File: config.mk
export PLATFORM = asap7
export DESIGN_NAME = rx_gear_align
export DESIGN_NICKNAME = d
export VERILOG_FILES = /design/src/rtl/pcie_gear_pkg.sv /design/src/rtl/rx_gear_align.sv
export SDC_FILE = /design/constraint.sdc
export NUM_CORES = 1
export LEC_CHECK = 0
export ABC_AREA = 1
export BUFFER_PORTS_ARGS = -buffer_cell BUFx2_ASAP7_75t_R
export CORE_MARGIN = 1.5
export CORE_UTILIZATION = 39
export CORNER = TC
export DETAILED_ROUTE_END_ITERATION = 16
export GPL_TIMING_DRIVEN = 0
export PLACE_DENSITY_LB_ADDON = 0.3
export SYNTH_ARGS = -nofsm -noshare
export SYNTH_HDL_FRONTEND = slang
export SYNTH_SLANG_ARGS = --single-unit
File: constraint.sdc
# times in ps, capacitances in fF
create_clock -name clk_250 -period 470 [get_ports clk_250]
set_clock_uncertainty 20 [all_clocks]
set_input_delay 94 -clock clk_250 [delete_from_list [all_inputs] [get_ports clk_250]]
set_output_delay 94 -clock clk_250 [all_outputs]
set_load 1 [all_outputs]
File: src/rtl/pcie_gear_pkg.sv
// Shared gearbox definitions: FSM state encodings, COM/IDLE symbols and symbol bit positions.
// Used by the Rx alignment bridge and the Tx-side gearing logic.
package pcie_gear_pkg;

  typedef enum logic [1:0] {
    ST_DISABLED = 2'd0,
    ST_SETTLE   = 2'd1,
    ST_HUNT     = 2'd2,
    ST_LOCKED   = 2'd3
  } gear_state_e;

  localparam int         K_BIT       = 8;
  localparam int         STAT_BIT    = 9;
  localparam logic [7:0] COM_SYM_DEF = 8'hBC;
  // Electrical-idle marker: status bit set, everything else clear.
  localparam logic [9:0] IDLE_SYM    = 10'(1 << STAT_BIT);

endpackage

File: src/rtl/rx_gear_align.sv
// Rx symbol gearbox: packs one 10-bit symbol per clk_250 into COM-aligned 20-bit pairs.
// Optional saturating realign counter when RX_GEAR_ALIGN_STATS_EN is defined.
module rx_gear_align
  import pcie_gear_pkg::*;
#(
  parameter int         GWIDTH     = 20,
  parameter logic [7:0] COM_SYM    = COM_SYM_DEF,
  parameter int         SETTLE_CYC = 8
) (
  input  logic                clk_250,
  input  logic                rst,
  input  logic                drate_enable,
  input  logic [GWIDTH/2-1:0] data_in,
  output logic [GWIDTH-1:0]   data_out,
  output logic                data_valid,
  output logic                locked,
  output logic                realign
`ifdef RX_GEAR_ALIGN_STATS_EN
  ,output logic [7:0]         realign_cnt
`endif
);

  localparam int              SW          = GWIDTH / 2;
  localparam logic [SW-1:0]   IDLE        = SW'(IDLE_SYM);
  localparam logic [4:0]      SETTLE_LAST = 5'(SETTLE_CYC - 1);

  gear_state_e       state_q, state_d;
  logic [4:0]        cnt_q, cnt_d;
  logic              phase_q, phase_d;
  logic [SW-1:0]     lower_q, lower_d;
  logic [GWIDTH-1:0] data_out_q, data_out_d;
  logic              valid_q, valid_d;
  logic              locked_q, locked_d;
  logic              realign_q, realign_d;
  logic              is_com;

  assign is_com = data_in[K_BIT] & (data_in[7:0] == COM_SYM);

  always_comb begin
    state_d    = state_q;
    cnt_d      = cnt_q;
    phase_d    = phase_q;
    lower_d    = lower_q;
    data_out_d = data_out_q;
    valid_d    = 1'b0;
    locked_d   = locked_q;
    realign_d  = 1'b0;
    if (!drate_enable) begin
      // Dropping enable abandons any half-built pair and parks the outputs at idle.
      state_d    = ST_DISABLED;
      cnt_d      = '0;
      phase_d    = 1'b0;
      lower_d    = IDLE;
      data_out_d = {IDLE, IDLE};
      locked_d   = 1'b0;
    end else begin
      case (state_q)
        ST_DISABLED: begin
          state_d = ST_SETTLE;
          cnt_d   = '0;
        end
        ST_SETTLE: begin
          cnt_d = cnt_q + 5'd1;
          if (cnt_d == SETTLE_LAST) state_d = ST_HUNT;
        end
        ST_HUNT: begin
          if (is_com) begin
            lower_d  = data_in;
            phase_d  = 1'b1;
            locked_d = 1'b1;
            state_d  = ST_LOCKED;
          end
        end
        ST_LOCKED: begin
          if (!phase_q) begin
            lower_d = data_in;
            phase_d = 1'b1;
          end else if (is_com) begin
            // COM on the upper slot: slip one symbol so it becomes the new lower half.
            lower_d   = data_in;
            realign_d = 1'b1;
          end else begin
            data_out_d = {data_in, lower_q};
            valid_d    = 1'b1;
            phase_d    = 1'b0;
          end
        end
        default: state_d = ST_DISABLED;
      endcase
    end
  end

  always_ff @(posedge clk_250 or posedge rst) begin
    if (rst) begin
      state_q    <= ST_DISABLED;
      cnt_q      <= '0;
      phase_q    <= 1'b0;
      lower_q    <= IDLE;
      data_out_q <= {IDLE, IDLE};
      valid_q    <= 1'b0;
      locked_q   <= 1'b0;
      realign_q  <= 1'b0;
    end else begin
      state_q    <= state_d;
      cnt_q      <= cnt_d;
      phase_q    <= phase_d;
      lower_q    <= lower_d;
      data_out_q <= data_out_d;
      valid_q    <= valid_d;
      locked_q   <= locked_d;
      realign_q  <= realign_d;
    end
  end

  assign data_out   = data_out_q;
  assign data_valid = valid_q;
  assign locked     = locked_q;
  assign realign    = realign_q;

`ifdef RX_GEAR_ALIGN_STATS_EN
  logic [7:0] realign_cnt_q, realign_cnt_d;

  always_comb begin
    realign_cnt_d = realign_cnt_q;
    if (state_d == ST_DISABLED) realign_cnt_d = '0;
    else if (realign_d && (realign_cnt_q != 8'hFF)) realign_cnt_d = realign_cnt_q + 8'd1;
  end

  always_ff @(posedge clk_250 or posedge rst) begin
    if (rst) realign_cnt_q <= '0;
    else     realign_cnt_q <= realign_cnt_d;
  end

  assign realign_cnt = realign_cnt_q;
`endif

endmodule

==> impl_results.md, run 1 <==
- Outcome: complete, no violations
- Top_reg_cell synth: DFFASRHQNx1
- Drt drc: 0
- Rows: 34
- Fillers: between 400 and 500
- DRT Wirelength: around 600 um
- Die width: around 12 um
- Worst-path clk slew: between 30 and 40 ps
- Overall Global Routing Usage: 5.11%
- Slew headroom: about two thirds
- CTS Buffer Depth: 2
- H-Tree Depth: 2
- Req. time, crit path: 486 ps
- Initial drt markers: 67
- Power Density: around 5400 mW/mm^2
- Peak Freq: 3440 MHz
- Async set-reset flop share out of synthesis: 100%
- Crit start category: register
- Min-delay src: data_in[9]
- Leak Pwr: approximately 30 nW
- Port buffer count: 33
- CTS tree: built
- Die Ht: between 10 and 15 um
- R2R Path End: data_out[18]$_DFFE_PP0P_
- Layout Nets: ~330
- FF+latch count, synth: 41
- Worst-case register-to-register setup slack: 179 ps
- Worst-Margin Slew: 113 ps
- Setup crit end kind: register
- Mapped Area: 34.0 um^2
- Core box area: 85.3 um^2
- Routed wl M3: 289 um
- Yosys warns: 1
- Clock root cell: BUFx2
- Crit Path Class: reg -> reg
- Crit-path max FO: 10
- R2R depth: 7
- Wirelength per Cell: 1.55 um
- Vias in the first global route: 2069
- Critical R2R Launch: state_q[0]$_DFFE_PP0P_
- First-pass GRT wire length: roughly 1000 um
- Max Cap Violations: 0
- Die area: ~150 um^2
- Post-CTS sizing: 0
- Postcts setup bufs: 0
- Share of cells above drive strength 1: 24.4%
- Synth top area share: between 40% and 50%
- Most numerous cell in the Yosys netlist: INVx1
- ANT cells: 0
- Multi-input gate area: approximately 15 um^2
- Final period utilization: between 60 and 70%
- Largest area contributor in the netlist: DFFASRHQNx1
- GRT overflow: 0
- DR pass1 iterations: 2
- Worst vdd ir: 1.37 mV
- Register area share after synthesis: around 46%
- Final ANT Viol Nets: 0
- Pin count of the biggest net entering global routing: 26
- Routed via count: 2191
- Top cells by area, synth: DFFASRHQNx1 46%, OAI21x1 13%, NAND2x1 6.9%, INVx1 6.0%, NAND2x2 4.7%
- Synth cell types: 27
- Hold slack: 33.7 ps
- Setup_tns: 0 ps
- Register Area: 15.5 um^2
- Avg Synthesized Cell Area: roughly 0.14 um^2
- Critical path arrival: slightly above 300 ps
- Worst Hold Depth: 3
- Gp weighted congestion: between 0.5 and 0.6
- WL M4: around 42 um
- Hold Path Class: in -> reg
- Synth top cells by count: 47 x INVx1, 41 x DFFASRHQNx1, 37 x OAI21x1, 27 x NAND2x1, 17 x NOR2x1
- Worst Hold Path EP: data_out[19]$_DFFE_PP1P_
- Initial core utilization: 39.9%
- Top routing layer in use: M5
- Cells after synthesis: roughly 240
- Final hold viol count: 0
- Routed M2 length: roughly 240 um
- RSZ-0062 raised after global routing: false
- Fin crit period: roughly 290 ps
- CTS Sinks: 41
- Dpl hpwl: 471 um
- Area Overhead vs Synth: 21.5%
- Final Max Slew Viols: 0
- Worst-Skew Late Latency: between 50 and 60 ps
- Cts bufs inserted: 5
- Vias per cell: around 5.6
- I/O Pins: 36
- Setup Viol. Count Final: 0
- Hold buffers post-CTS: 0
[layer usage]
metal	vias to the layer above	GRT usage (%)
M5	0	1.98
M7	-	0
M6	0	0
M4	24	1.66
M3	96	9.68
M1	857	-
M2	1214	11.8
[cell usage in the layout (no fill, tap or decap), drive strengths merged, types with 2 or more instances in the layout]
master	count
AND2	7
AND3	5
AO21	9
AO32	3
AOI21	8
AOI22	4
BUF	50
DFFASRHQN	41
INV	51
NAND2	38
NAND3	3
NOR2	18
NOR3	2
OAI21	37
TIEHI	41
[state kept, by name, indices dropped and copies added, names as in the netlist]
name        cells
data_out       20
data_valid      1
lower_q        10
realign         1
phase_q         1
cnt_q           5
locked          1
state_q         2
[cell families (layout without fill, tap and decap cells)]
logic type             count (synthesis)  after routing  share of synthesized area (%)
buffers and inverters                 59            101                           9.99
other                                  1             41                          0.129
flip-flops                            41             41                           45.7
AO/OA/AOI/OAI                         62             62                           20.8
XOR/XNOR                               1              1                          0.471
AND/OR/NAND/NOR                       74             74                           22.9
[per-stage QoR]
stage	cells	power [mW]	setup WS (ps)	area [um^2]	utilization, %
floorplan	278	0.147	176	35.8	-
global placement	379	0.159	130	40.2	47.1
detailed placement	380	0.160	130	40.4	47.4
CTS	388	0.226	180	41.3	48.5
global route	388	0.234	169	41.3	48.5
finish	388	0.225	179	41.3	48.5
[area by class of cell]
class,instances,share of cell area (%)
sequential,41,37.6
multi-input combinational,137,36.4
timing repair buffer,34,6.39
inverter,51,5.68
tap,68,4.80
tie,41,4.34
buffer,8,2.58
clock buffer,8,2.22
[power breakdown]
| part | switching [mW] | internal, mW | leakage (nW) |
|---|---|---|---|
| registers | 0.00800 | 0.0748 | 6.07 |
| logic | 0.0483 | 0.0259 | 22.5 |
| clock network | 0.0335 | 0.0339 | 1.13 |
[worst max path at each step]
stage                                to  slack (ps)  cells after the start                   start
2_1_floorplan   data_out[0]$_DFFE_PP0P_         176                      9              data_in[5]
3_3_place_gp     lower_q[9]$_DFFE_PP1P_         130                      2                     rst
3_5_place_dp   data_out[18]$_DFFE_PP0P_         130                      9              data_in[7]
4_1_cts        data_out[18]$_DFFE_PP0P_         180                      7  state_q[0]$_DFFE_PP0P_
5_1_grt        data_out[18]$_DFFE_PP0P_         169                      7  state_q[0]$_DFFE_PP0P_
6_report       data_out[18]$_DFFE_PP0P_         179                      7  state_q[0]$_DFFE_PP0P_
[worst max-delay path: stages (launching register included)]
cell and delay [ps]:
DFFASRHQNx1 86, NOR2x1 26, AND3x4 33, OAI21x1 24
INVx4 26, BUFx12f 27, NAND2x2 12, OAI21x1 8
(Power assumes the default switching activity.)
==> run 2: changes to the inputs <==
clock period = 290 ps   (was 470 ps; I/O delays follow)
==> run 2 against run 1 <==
  * Total power increased by 65%
  * Final area increased by 1.7%
  * Clock power rose by 63%
  * Wire length increased by 1.0%
  * Global-route usage barely moved
  * Sequential power grew 61%
  * Sequential share of layout area is 0.63 points lower
  * Critical endpoint unchanged
==> impl_results.md, run 2 (synthesis gave the netlist of run 1 again) <==
- Max reg flops: 20
- Critical path arrival: between 200 and 300 ps
- Pint: approximately 220 uW
- Worst-Margin Slew: between 100 and 150 ps
- Cts bufs inserted: 5
- Worst-path clk slew: around 38 ps
- Max incr delay on CP: 67 ps
- RSZ-0062 raised after global routing: false
- Pin count of the biggest net entering global routing: 26
- Die width: around 12 um
- Finished Layout Cells: around 400
- CTS Sinks: 41
- Setup Viol. Count Final: 0
- Critical R2R Launch: state_q[1]$_DFFE_PP0P_
- Clock root cell: BUFx2
- Hold Path Class: in -> async
- Rows: 34
- Core box area: around 85 um^2
- Worst-case register-to-register setup slack: 16 ps
- Clock power frac: 29.6%
- R2R Path End: data_out[18]$_DFFE_PP0P_
- Fillers: about 460
- Post-Place Cells: 380
- DR pass1 iterations: 2
- Drt drc: 0
- Vias in the first global route: about 2100
- Outcome: complete, no violations
- Final ANT Viol Nets: 0
- CTS Buffer Depth: 2
- Final Core Density: 49.3%
- Power Density: between 8000 and 9000 mW/mm^2
- I/O Pins: 36
- H-Tree Depth: 2
- CTS tree: built
- Vias per cell: approximately 5.5
- Die Ht: ~12 um
- Wirelength per Cell: approximately 1.5 um
- Slew headroom: between 60 and 70%
- Layout Nets: between 300 and 400
- Crit-path max FO: 10
- ANT cells: 0
- Initial drt markers: 59
- Final period utilization: between 90 and 100%
- DRT Wirelength: between 600 and 700 um
- Switching pwr: 148 uW
- R2R depth: 8
- Logic gate share of total power: about 35%
- Most frequent CP cell: OAI21x1
- Crit start category: register
- Die area: roughly 150 um^2
- Crit path launch: state_q[1]$_DFFE_PP0P_
- Crit Path Class: reg -> reg
- Worst-Skew Late Latency: 54 ps
- Routed via count: approximately 2200
- Overall Global Routing Usage: 5.13%
- First-pass GRT wire length: between 1000 and 1500 um
- Final Max Slew Viols: 0
- Area Overhead vs Synth: 23.5%
- Dpl hpwl: approximately 470 um
- Setup crit end kind: register
- Max Cap Violations: 0
- Worst path slowest cell: DFFASRHQNx1
- Total power: between 300 and 400 uW
- Crit-path cells: BUFx6f > NOR2x1 > AND3x4 > OAI21x1 > INVx4 > BUFx12f > NAND2x2 > OAI21x1
- Share of cells above drive strength 1: 26.2%
- Port buffer count: 33
- Peak Freq: between 3000 and 4000 MHz
- Most common cell after layout, fill and taps aside: INVx1
- Worst vdd ir: ~2.4 mV
- GRT overflow: 0
- Req. time, crit path: ~310 ps
- Most frequent cells in the layout: 46 x INVx1, 45 x BUFx2, 41 x DFFASRHQNx1, 41 x TIEHIx1, 37 x OAI21x1
- Leak Pwr: 30.6 nW
- Reg power frac: a little over a third
- Final hold viol count: 0
- Fin crit period: about 270 ps
- Switching part of the total: around two fifths
- Initial core utilization: 39.9%
- Gp weighted congestion: 0.516
## run 2: final cells by class
| cell class | instances | area (um^2) | area share (%) |
|---|---|---|---|
| multi-input cells | 137 | 15.0 | 35.8 |
| plain buffers | 8 | 1.06 | 2.53 |
| tie cells | 41 | 1.79 | 4.27 |
| repair buffers | 42 | 3.34 | 7.95 |
| well taps | 68 | 1.98 | 4.72 |
| flip-flops and latches | 41 | 15.5 | 37.0 |
| clock buffers | 8 | 0.919 | 2.19 |
| inverters | 51 | 2.35 | 5.59 |
## run 2: power by group through the flow
stage,combinational [mW],clock (mW),sequential (mW)
after CTS,0.122,0.111,0.134
after floorplan,0.101,0,0.137
after global placement,0.119,0,0.138
final,0.128,0.110,0.133
after global routing,0.135,0.117,0.134
after detailed placement,0.121,0,0.138
## run 2: worst max path at each step
| stage | cells after the start | to |
|---|---|---|
| floorplan | 7 | data_out[0]$_DFFE_PP0P_ |
| global placement | 2 | lower_q[9]$_DFFE_PP1P_ |
| detailed placement | 9 | data_out[18]$_DFFE_PP0P_ |
| CTS | 7 | data_out[18]$_DFFE_PP0P_ |
| global route | 8 | data_out[18]$_DFFE_PP0P_ |
| finish | 8 | data_out[18]$_DFFE_PP0P_ |
## run 2: layer usage
metal | up-vias | global-route usage (%) | routed length (um)
M2 | 1219 | 11.8 | 250
M5 | 0 | 1.90 | 29
M6 | 0 | 0 | 0
M3 | 79 | 9.78 | 292
M7 | - | 0 | 0
M4 | 24 | 1.63 | 34
M1 | 873 | - | -
## run 2: what timing repair did
item                                    in CTS  in global routing
gates resized for setup                      0                  0
hold buffers                                 3                  1
endpoints found under the hold margin        4                  1
setup buffers                                0                  4
endpoints found under the setup margin       0                 10
## run 2: metrics by stage
step | worst slack (ps) | instance area [um^2] | hold WS (ps) | setup TNS, ps
floorplan | 24.6 | 35.8 | 34.7 | 0
global placement | -13.7 | 40.2 | 36.0 | -123
detailed placement | -14.3 | 40.4 | 36.8 | -128
CTS | 0.447 | 41.5 | 0.845 | 0
global route | 7.28 | 42.0 | 0.833 | 0
finish | 16.0 | 42.0 | 1.18 | 0
## run 2: critical path: cells and delay by family, from the launching register on
family	cells	cell delay, ps
simple gates	3	61
compound gates	2	32
flops	1	67
buf+inv	3	66
==> run 3: changes to the inputs <==
RECOVER_POWER = 100   (was default)
==> run 3 against run 2 <==
  * Combinational power barely moved
  * Sequential cell count did not move
  * Die area unchanged
  * Critical path depth unchanged
  * First-iteration DRC count up 19%
  * Non-clock buffer count did not move
  * Global-route usage stayed put
  * Sequential power hardly changed
  * Worst setup slack improved by 1.9 ps
  * Clock power about the same
  * Largest cell class unchanged
  * Highest routed layer unchanged
==> impl_results.md, run 3 (synthesis gave the netlist of run 1 again) <==
- Final Core Density: 48.8%
- Post-Place Cells: 380
- ANT cells: 0
- Most frequent cells in the layout: 47 x INVx1, 47 x BUFx2, 41 x DFFASRHQNx1, 41 x TIEHIx1, 37 x OAI21x1
- H-Tree Depth: 2
- Die width: roughly 12 um
- Initial drt markers: 70
- Setup_tns: 0 ps
- Gp weighted congestion: between 0.5 and 0.6
- Final WS setup: 18.0 ps
- Vias per cell: roughly 5.6
- Final period utilization: a little over nine tenths
- Vias in the first global route: ~2100
- Final hold viol count: 0
- Routed via count: roughly 2200
- Total power: roughly 370 uW
- Max reg flops: 20
- Overall Global Routing Usage: roughly 5.1%
- Most frequent CP cell: OAI21x1
- Hold slack: between 5 and 6 ps
- Setup WS pre-CTS: -14.3 ps
- CTS tree: built
- Worst-Margin Slew: 212 ps
- Area Overhead vs Synth: 22.3%
- Setup Viol. Count Final: 0
- Die Ht: about 12 um
- RSZ-0062 raised after global routing: false
- GRT overflow: 0
- Crit path launch: state_q[1]$_DFFE_PP0P_
- Worst path slowest cell: DFFASRHQNx1
- Die area: 152 um^2
- Layout Nets: 340
- Max incr delay on CP: between 60 and 70 ps
- Initial core utilization: approximately two fifths
- CTS Buffer Depth: 2
- Slew headroom: around a third
- Design area: between 40 and 50 um^2
- WL M4: 38 um
- DRT Wirelength: about 600 um
- Finished Layout Cells: about 400
- Clock root cell: BUFx2
- Dpl hpwl: about 470 um
- Max Cap Violations: 0
- Port buffer count: 33
- Hold Path Class: in -> reg
- Peak Freq: between 3000 and 4000 MHz
- Pin count of the biggest net entering global routing: 26
- Share of cells above drive strength 1: between 20% and 30%
- Dpl cell area: just over 40 um^2
- Outcome: complete, no violations
- Rows: 34
- Power Density: slightly below 9000 mW/mm^2
- Min-delay src: data_in[6]
- Drt drc: 0
- Crit-path max FO: 10
- Critical R2R Launch: state_q[1]$_DFFE_PP0P_
- Worst-path clk slew: ~38 ps
- Worst vdd ir: 2.33 mV
- Routed wl M3: ~290 um
- Leak Pwr: approximately 30 nW
- Req. time, crit path: roughly 300 ps
- Critical path arrival: 287 ps
- Crit start category: register
- Routed M2 length: 246 um
- Core box area: 85.3 um^2
- DR pass1 iterations: 2
- I/O Pins: 36
- Wirelength per Cell: 1.53 um
- Final ANT Viol Nets: 0
- Cts bufs inserted: 5
- Setup crit end kind: register
- First-pass GRT wire length: ~1000 um
- Fin crit period: about 270 ps
- Final Max Slew Viols: 0
- Crit-path cells: BUFx6f > NOR2x1 > AND3x4 > OAI21x1 > INVx4 > BUFx12f > NAND2x1 > OAI21x1
- CTS Sinks: 41
- Crit Path Class: reg -> reg
- Worst-Skew Late Latency: about 54 ps
## run 3: cell types whose count changed in the layout (fill, tap and decap cells not counted)
cell | previous run | this run
BUFx12 | 1 | 0
BUFx2 | 45 | 47
BUFx6f | 5 | 4
INVx1 | 46 | 47
INVx2 | 3 | 2
NAND2x1 | 27 | 30
NAND2x2 | 11 | 8
## run 3: timing repair
item | in CTS | in global routing
setup buffers | 0 | 4
gates resized for setup | 0 | 0
endpoints found under the hold margin | 4 | 1
endpoints found under the setup margin | 0 | 10
hold buffers | 3 | 1
## run 3: path summary, 6_finish.rpt
kind                       slack (ps)  cells after the start                        to
max                                18                      8  data_out[10]$_DFFE_PP0P_
min                                 6                      3    lower_q[6]$_DFFE_PP0P_
max reg2reg                        18                      8  data_out[10]$_DFFE_PP0P_
min reg2reg                        34                      1   data_out[6]$_DFFE_PP0P_
max in group asynchronous          75                      3    lower_q[9]$_DFFE_PP1P_
min in group asynchronous          30                      2   data_out[8]$_DFFE_PP0P_
## run 3: layout make-up
type | instances | area (um^2)
fill | 466 | 43.7
sequential | 41 | 15.5
multi-input combinational | 137 | 14.9
timing repair buffer | 42 | 3.16
inverter | 51 | 2.33
tap | 68 | 1.98
tie | 41 | 1.79
buffer | 8 | 1.01
clock buffer | 8 | 0.919
## run 3: layer usage
layer | part of all wire (%) | vias up | track usage [%]
M4 | 6.3 | 24 | 1.63
M2 | 41 | 1220 | 11.8
M5 | 4.8 | 0 | 1.90
M3 | 48 | 96 | 9.78
M1 | - | 873 | -
M7 | 0 | - | 0
M6 | 0 | 0 | 0
## run 3: critical path, delay by kind of cell (launching register included)
family / cells / cell delay (ps)
flip-flops: 1 / 67
buffers and inverters: 3 / 66
AO/OA/AOI/OAI: 2 / 33
AND/OR/NAND/NOR: 3 / 62
## run 3: power by group
group          switching, mW  leakage (nW)  internal [mW]  total, mW
clock                 0.0544          1.13         0.0550      0.109
combinational         0.0803          22.8         0.0447      0.125
sequential            0.0117          6.07          0.121      0.133
